--- src/rtl/lab6_pkg.sv ---
// -----------------------------------------------------------------------------
// lab6_pkg
//   Shared constants for the lab6 input-conditioning blocks.
//
//   DEBOUNCE_CYCLES_HW  : stability window for hardware builds
//                         (10 ms at a 100 MHz system clock).
//   DEBOUNCE_CYCLES_SIM : short stability window used in simulation.
//
//   The debounce filter state is implicit in its counter, so no typedefs
//   are needed here.
// -----------------------------------------------------------------------------
package lab6_pkg;

    localparam int unsigned DEBOUNCE_CYCLES_HW  = 1_000_000;
    localparam int unsigned DEBOUNCE_CYCLES_SIM = 4;

endpackage : lab6_pkg

--- src/rtl/sync_2ff.sv ---
// -----------------------------------------------------------------------------
// sync_2ff
//   Two-flop synchronizer bringing one asynchronous signal into the clk
//   domain. Shared by every asynchronous input path in the lab datapath.
//
//   Ports
//     clk : system clock, rising edge
//     rst : synchronous, active-high reset; clears both stages to 0
//     d   : asynchronous input
//     q   : synchronized output (second stage)
// -----------------------------------------------------------------------------
module sync_2ff (
    input  logic clk,
    input  logic rst,
    input  logic d,
    output logic q
);

    logic s1_q;  // may go metastable; only ever feeds s2_q
    logic s2_q;

    // NOTE: sequential state is always written with non-blocking (<=)
    // assignments so every flop samples its inputs from before the edge;
    // with blocking assignments s2_q would see this edge's s1_q and the
    // two stages would collapse into one.
    always_ff @(posedge clk) begin
        if (rst) begin
            s1_q <= 1'b0;
            s2_q <= 1'b0;
        end else begin
            s1_q <= d;
            s2_q <= s1_q;
        end
    end

    assign q = s2_q;

endmodule : sync_2ff

--- src/rtl/btn_debounce.sv ---
// -----------------------------------------------------------------------------
// btn_debounce
//   Conditions one raw push-button / switch into a clean, clock-synchronous
//   level plus single-cycle rise and fall pulses. The raw input passes a
//   two-flop synchronizer, then a counter filter that only lets the level
//   change after the synchronized input has disagreed with it for
//   STABLE_CYCLES consecutive edges.
//
//   Parameters
//     STABLE_CYCLES : consecutive disagreeing cycles required before
//                     btn_level changes; must be >= 1. Hardware builds pass
//                     DEBOUNCE_CYCLES_HW.
//
//   Ports
//     clk       : system clock, rising edge
//     rst       : synchronous, active-high reset
//     btn_in    : raw asynchronous, possibly bouncing input
//     btn_level : debounced level (registered)
//     btn_rise  : one-cycle pulse on btn_level 0->1 (registered)
//     btn_fall  : one-cycle pulse on btn_level 1->0 (registered)
// -----------------------------------------------------------------------------
module btn_debounce
    import lab6_pkg::*;
#(
    parameter int unsigned STABLE_CYCLES = DEBOUNCE_CYCLES_SIM
) (
    input  logic clk,
    input  logic rst,
    input  logic btn_in,
    output logic btn_level,
    output logic btn_rise,
    output logic btn_fall
);

    localparam int unsigned       CNT_W    = $clog2(STABLE_CYCLES + 1);
    // Count value on which the pending change is accepted.
    localparam logic [CNT_W-1:0]  CNT_LAST = CNT_W'(STABLE_CYCLES - 1);

    logic             btn_sync;

    logic [CNT_W-1:0] cnt_q,   cnt_d;
    logic             level_q, level_d;
    logic             rise_q,  rise_d;
    logic             fall_q,  fall_d;

    sync_2ff u_sync (
        .clk (clk),
        .rst (rst),
        .d   (btn_in),
        .q   (btn_sync)
    );

    // Filter: the counter runs only while btn_sync disagrees with the
    // debounced level. A single agreeing sample clears it, so bounce never
    // accumulates toward a change. The counter stops at CNT_LAST, which
    // means it can never wrap.
    // NOTE: every output of this always_comb gets a default first, so no
    // path leaves a signal unassigned and no latch is inferred.
    always_comb begin
        cnt_d   = '0;
        level_d = level_q;
        rise_d  = 1'b0;
        fall_d  = 1'b0;

        if (btn_sync != level_q) begin
            if (cnt_q == CNT_LAST) begin
                level_d = btn_sync;
                rise_d  = btn_sync;
                fall_d  = ~btn_sync;
            end else begin
                cnt_d = cnt_q + CNT_W'(1);
            end
        end
    end

    // Reset takes priority over an expiring count, so no pulse can escape
    // on the edge that reset is asserted.
    always_ff @(posedge clk) begin
        if (rst) begin
            cnt_q   <= '0;
            level_q <= 1'b0;
            rise_q  <= 1'b0;
            fall_q  <= 1'b0;
        end else begin
            cnt_q   <= cnt_d;
            level_q <= level_d;
            rise_q  <= rise_d;
            fall_q  <= fall_d;
        end
    end

    assign btn_level = level_q;
    assign btn_rise  = rise_q;
    assign btn_fall  = fall_q;

endmodule : btn_debounce

--- config.mk ---
export PLATFORM = ihp-sg13g2
export DESIGN_NAME = btn_debounce
export DESIGN_NICKNAME = d
export VERILOG_FILES = /design/src/rtl/lab6_pkg.sv /design/src/rtl/sync_2ff.sv /design/src/rtl/btn_debounce.sv
export SDC_FILE = /design/constraint.sdc
export NUM_CORES = 1
export LEC_CHECK = 0
export ABC_AREA = 0
export BUFFER_PORTS_ARGS = -buffer_cell sg13g2_buf_4
export CAP_MARGIN = 5
export CORE_AREA = 20 20 83 86
export CTS_CLUSTER_SIZE = 5
export DETAILED_ROUTE_END_ITERATION = 6
export DIE_AREA = 0 0 103 106
export GPL_ROUTABILITY_DRIVEN = 0
export SETUP_SLACK_MARGIN = 0.4
export SLEW_MARGIN = 10
export SYNTH_ARGS = -nofsm -noshare
export SYNTH_HDL_FRONTEND = slang
export SYNTH_SLANG_ARGS = --single-unit
export TNS_END_PERCENT = 50
--- constraint.sdc ---
create_clock -name clk -period 1.9 [get_ports clk]
set_input_delay 0.19 -clock clk [delete_from_list [all_inputs] [get_ports clk]]
set_output_delay 0.19 -clock clk [all_outputs]
set_load 0.1 [all_outputs]
==> reports/results.txt, run 1 <==
Critical Path Start Type: flip-flop
largest net degree at the start of global routing: 9
Worst EP required: 1710 ps
# hold bufs at CTS: 0
number of H-tree levels: 1
remaining global-route overflow: 0
# rows: 16
number of buffers created by CTS: 3
cell internal pwr: 0.265 mW
sequential share of power: 0.758
critical path arrival: 580 ps
CTS tree: built
Hold Fails Final Rpt: 0
RSZ-0062 raised after global routing: no
post-layout min period: 766 ps
status: finished clean
first-pass GRT wire length: 1.14 mm
worst vdd ir: 2.01 mV
synthesized flop and latch total: 8
worst hold path type: input port to flip-flop
initial DRC count: 8
commonest non-fill, non-tap cells in the layout: dfrbpq_1 (8), tiehi (8), buf_4 (5)
via density per instance: 4.64
total wire length: 733 microns
Slew Viols, Final: 0
CP cell instances: buf_4
Die W: 103 microns
tap cells: 0
max-cap viol count: 0
Overall Power: 0.304 mW
die height: 106 microns
Final nets: 47
die area: 0.0109 sq mm
syn avg cell area: 21.5 sq um
crit-path max cell delay: 230 ps
post-cts sizing count: 0
worst r2r path cells: 2
Post-CTS Setup Bufs: 0
Max Clock Skew: 1.53 ps
post-route cell area: 729 sq um
slew margin rel.: 0.942
clk sinks: 8
placed instance area: 702 sq um
Hold Worst Slack: 163 ps
CTS root buffer: buf_2
part of the power in combinational logic: 0.027
Top Family by Delay on Critical Path: flip-flops
Final period util: 0.403
Sw Pwr: 0.0393 mW
Min-Delay Path Depth: 2
total track usage: 0.0112
Crit Path Category: flip-flop to output pin
port buffer count: 5
Filler cells: 277
area grow syn2layout: 25.6%
Cell Pwr Density: 417 mW/mm^2
Max Fclk: 1310 MHz
Clock Path Buffers: 2
CTS clk-pin slew, worst paths: 50 ps
final core utilization: 0.193
worst skew pair latency: 150 ps
sequential area share after synthesis: 0.675
fraction of layout cells with a size suffix above 1: 0.190
Routed Antenna Nets: 0
Synth cell types: 11
Mapped Cells: 27
WP buf/inv: 1
leakage power: 191 nW
DR DRC count: 0
YS warnings: 1
max-fanout violation count: 0
Antenna Diode Count: 0
DRT Pass-1 Iters: 4
Starting Density: 0.154
initial antenna violation count: 0
Sw Share: 0.129
CP max FO: 5
DR WL/cell: 17.5 microns
clock share of power: 0.215
io pins: 6
Setup crit end kind: output pin
vias: 195
CORE AREA: 0.00377 sq mm
TNS Setup: 0 ps
setup violators final: 0
pin slew with the least headroom to its limit: 146 ps
cell area after synthesis: 581 sq um
number of global-route vias before repair: 215
CP max stage cell: dfrbpq_1
WP depth: 1
## synth_stat cells
cell type  instances  area share
and2_1             1       0.016
nor4_1             3       0.056
nor2b_1            4       0.063
mux2_1             1       0.031
nand3b_1           1       0.022
inv_1              3       0.028
nor3_1             2       0.031
buf_2              1       0.016
dfrbpq_1           8        0.68
tiehi              1       0.013
xnor2_1            2       0.050
## registers in the layout (all words and copies together) (netlist names)
| name | cells |
|---|---|
| btn_fall | 1 |
| btn_level | 1 |
| btn_rise | 1 |
| cnt_q | 3 |
| u_sync.q | 1 |
| u_sync.s1_q | 1 |
## worst paths after layout
kind          startpoint           to  slack, ps
max            btn_level    btn_level       1130
min                  rst  u_sync.s1_q        160
max reg2reg     cnt_q[0]     btn_rise       1220
min reg2reg  u_sync.s1_q     u_sync.q        270
## stage by stage
stage                     std cells  worst slack [ps]
after floorplan                  34               996
after global placement           39              1220
after detailed placement         39              1200
after CTS                        42              1120
after global routing             42              1090
final                            42              1130
## kinds of logic (layout without fill, tap and decap cells)
family,after synthesis,after routing,share of synthesized area
flip-flops,8,8,0.675
XOR/XNOR,2,2,0.0500
other,1,8,0.0125
AND/OR/NAND/NOR,11,11,0.188
buffers and inverters,4,12,0.0438
multiplexers,1,1,0.0313
## layout make-up
cell class | instances | area (sq um) | share of cell area
Inverter | 3 | 16.3 | 0.0224
Clock buffer | 3 | 27.2 | 0.0373
Tie cell | 8 | 58.1 | 0.0796
Timing Repair Buffer | 6 | 79.8 | 0.109
Sequential cell | 8 | 392 | 0.537
Multi-Input combinational cell | 14 | 156 | 0.214
## per-layer routing
metal   track usage  up-vias  routed length (microns)
Metal1            -      117                        -
Metal2       0.0170       76                      305
Metal3       0.0260        2                      424
Metal4            0        0                        2
Metal5            0        -                        0
## power by group through the flow
stage                     Clock (mW)  Sequential, mW  Combinational [mW]
after detailed placement           0           0.234             0.00811
final                         0.0653           0.231             0.00826
after global routing          0.0738           0.230             0.00920
after global placement             0           0.234             0.00787
after floorplan                    0           0.233             0.00547
after CTS                     0.0684           0.230             0.00812
Power figures use the tool's default switching activity.
==> inputs of run 2 (changes only) <==
--- a/config.mk
+++ b/config.mk
@@ -5,7 +5,7 @@
 export SDC_FILE = /design/constraint.sdc
 export NUM_CORES = 1
 export LEC_CHECK = 0
-export ABC_AREA = 0
+export ABC_AREA = 1
 export BUFFER_PORTS_ARGS = -buffer_cell sg13g2_buf_4
 export CAP_MARGIN = 5
 export CORE_AREA = 20 20 83 86
==> constraint.sdc (replaced) <==
create_clock -name clk -period 0.8 [get_ports clk]
set_input_delay 0.08 -clock clk [delete_from_list [all_inputs] [get_ports clk]]
set_output_delay 0.08 -clock clk [all_outputs]
set_load 0.1 [all_outputs]
==> reports/results.txt, run 2 <==
Worst EP required: 840 ps
fraction of layout cells with a size suffix above 1: 0.458
Hold Worst Slack: 68.4 ps
sequential area share after synthesis: 0.661
Filler cells: 270
worst vdd ir: 2.03 mV
Overall Power: 0.743 mW
most frequent cells after synthesis: dfrbpq_1 (8), nor2_1 (4), nand2_1 (3)
largest net degree at the start of global routing: 6
number of global-route vias before repair: 200
# hold bufs at CTS: 0
placed instance area: 719 sq um
io pins: 6
Crit Path Category: flip-flop to flip-flop
DR WL/cell: 16.3 microns
Hold Crit Start: rst
Final period util: 0.790
multi-input logic area: 191 sq um
final core utilization: 0.213
Starting Density: 0.157
commonest non-fill, non-tap cells in the layout: tiehi (8), dfrbpq_2 (5), buf_2 (4), buf_4 (4)
Synth cell types: 15
Min-Delay Path Depth: 2
Slew Viols, Final: 0
Yosys top cell area share: 0.661
first-pass GRT wire length: 1.22 mm
commonest non-fill, non-tap cell in the layout: tiehi
Top reg by flops: cnt_q
cell area after synthesis: 593 sq um
Max Fclk: 1580 MHz
worst r2r path cells: 3
die area: 0.0109 sq mm
max-fanout violation count: 0
Critical Path Start Type: flip-flop
Mapped Cells: 30
# rows: 16
die height: 106 microns
CTS root buffer: buf_2
Antenna Diode Count: 0
Metal4 wire len: 0 microns
number of buffers created by CTS: 3
slew margin rel.: 0.948
DRT Pass-1 Iters: 3
DR DRC count: 0
placed cell count: 42
initial DRC count: 17
DP Worst Slack: 184 ps
Synth Flop Type: dfrbpq_1
total track usage: 0.0120
CP max FO: 3
vias: 214
worst hold path type: input port to flip-flop
post-route insts no fill: 48
leakage power: 188 nW
remaining global-route overflow: 0
Clock Path Buffers: 2
FF/Latch Area: 401 sq um
Routed Antenna Nets: 0
total wire length: 784 microns
YS warnings: 1
CTS clk-pin slew, worst paths: 50 ps
RR Startpoint: cnt_q[1]
CORE AREA: 0.00377 sq mm
worst skew pair latency: 150 ps
initial antenna violation count: 0
Reg2Reg Setup Slack: 170 ps
status: finished clean
Max Clock Skew: 4.67 ps
Area contributors post-synth: dfrbpq_1 (66%), nor2_1 (4.9%), nor2b_2 (4.3%)
Setup crit end kind: flip-flop
area grow syn2layout: 35.5%
tap cells: 0
Die W: 103 microns
post-route cell area: 804 sq um
max reg flops: 3
Hold Fails Final Rpt: 0
TNS Setup: 0 ps
R2R Path End: btn_level
synthesized flop and latch total: 8
post-layout min period: 632 ps
clk sinks: 8
RSZ-0062 raised after global routing: yes
port buffer count: 5
WHS Endpoint: u_sync.s1_q
critical path arrival: 670 ps
Metal3 wire length: 384 microns
Metal2 WL: 399 microns
pin slew with the least headroom to its limit: 131 ps
number of H-tree levels: 1
worst setup margin: 168 ps
max-cap viol count: 0
leading area contributor after synthesis: dfrbpq_1
CTS tree: built
setup violators final: 0
syn avg cell area: 19.8 sq um
via density per instance: 4.46
count leader, synth: dfrbpq_1
Final nets: 52
Cell Pwr Density: 924 mW/mm^2
run 2: cell count changes in the layout (fill, tap and decap cells not counted), moves of 2 or more:
cell	before	now
dfrbpq_1	8	3
dfrbpq_2	0	5
nand2_1	0	3
nor2_1	0	2
nor2_2	0	2
nor2b_1	4	2
nor2b_2	0	2
nor3_1	2	0
nor4_1	3	0
run 2: area by class of cell:
| class | instances | area share |
|---|---|---|
| inverter | 3 | 0.0271 |
| timing repair buffer | 7 | 0.122 |
| tie | 8 | 0.0722 |
| sequential | 8 | 0.499 |
| multi-input combinational | 18 | 0.237 |
| clock buffer | 4 | 0.0429 |
run 2: what timing repair did:
action / CTS / global route
endpoints found under the hold margin: 0 / 0
pin swaps: 2 / 1
resized for setup: 4 / 4
endpoints found under the setup margin: 9 / 10
setup buffers: 0 / 2
run 2: per-layer routing:
layer | global-route usage | vias to the layer above | share of wire
Metal5 | 0 | - | 0
Metal4 | 0 | 0 | 0
Metal3 | 0.0244 | 0 | 0.49
Metal2 | 0.0234 | 88 | 0.51
Metal1 | - | 126 | -
run 2: worst max path at each step:
stage                   start   endpoint  slack (ps)  depth (start not counted)
finish               cnt_q[1]  btn_level         170                          3
global route         cnt_q[2]  btn_level         150                          4
CTS                  cnt_q[2]  btn_level         190                          4
detailed placement   cnt_q[0]  btn_level         180                          3
global placement     cnt_q[0]  btn_level         210                          3
floorplan           btn_level   btn_fall         120                          3
run 2: worst max-delay path: stages (launching register included):
cell and delay, ps:
dfrbpq_2 210, nand3_1 140, nand2b_1 70, nor2b_2 100
run 2: cells by family (layout without fill, tap and decap cells):
logic type | Yosys count | after routing | share of synthesized area
AND/OR/NAND/NOR | 15 | 15 | 0.226
other | 1 | 8 | 0.0122
buffers and inverters | 3 | 14 | 0.0367
flip-flops | 8 | 8 | 0.661
AO/OA/AOI/OAI | 2 | 2 | 0.0398
XOR/XNOR | 1 | 1 | 0.0245
run 2: where the power goes:
part           switching, mW  internal, mW
combinational         0.0111       0.00941
sequential           0.00242         0.547
clock                 0.0847        0.0880
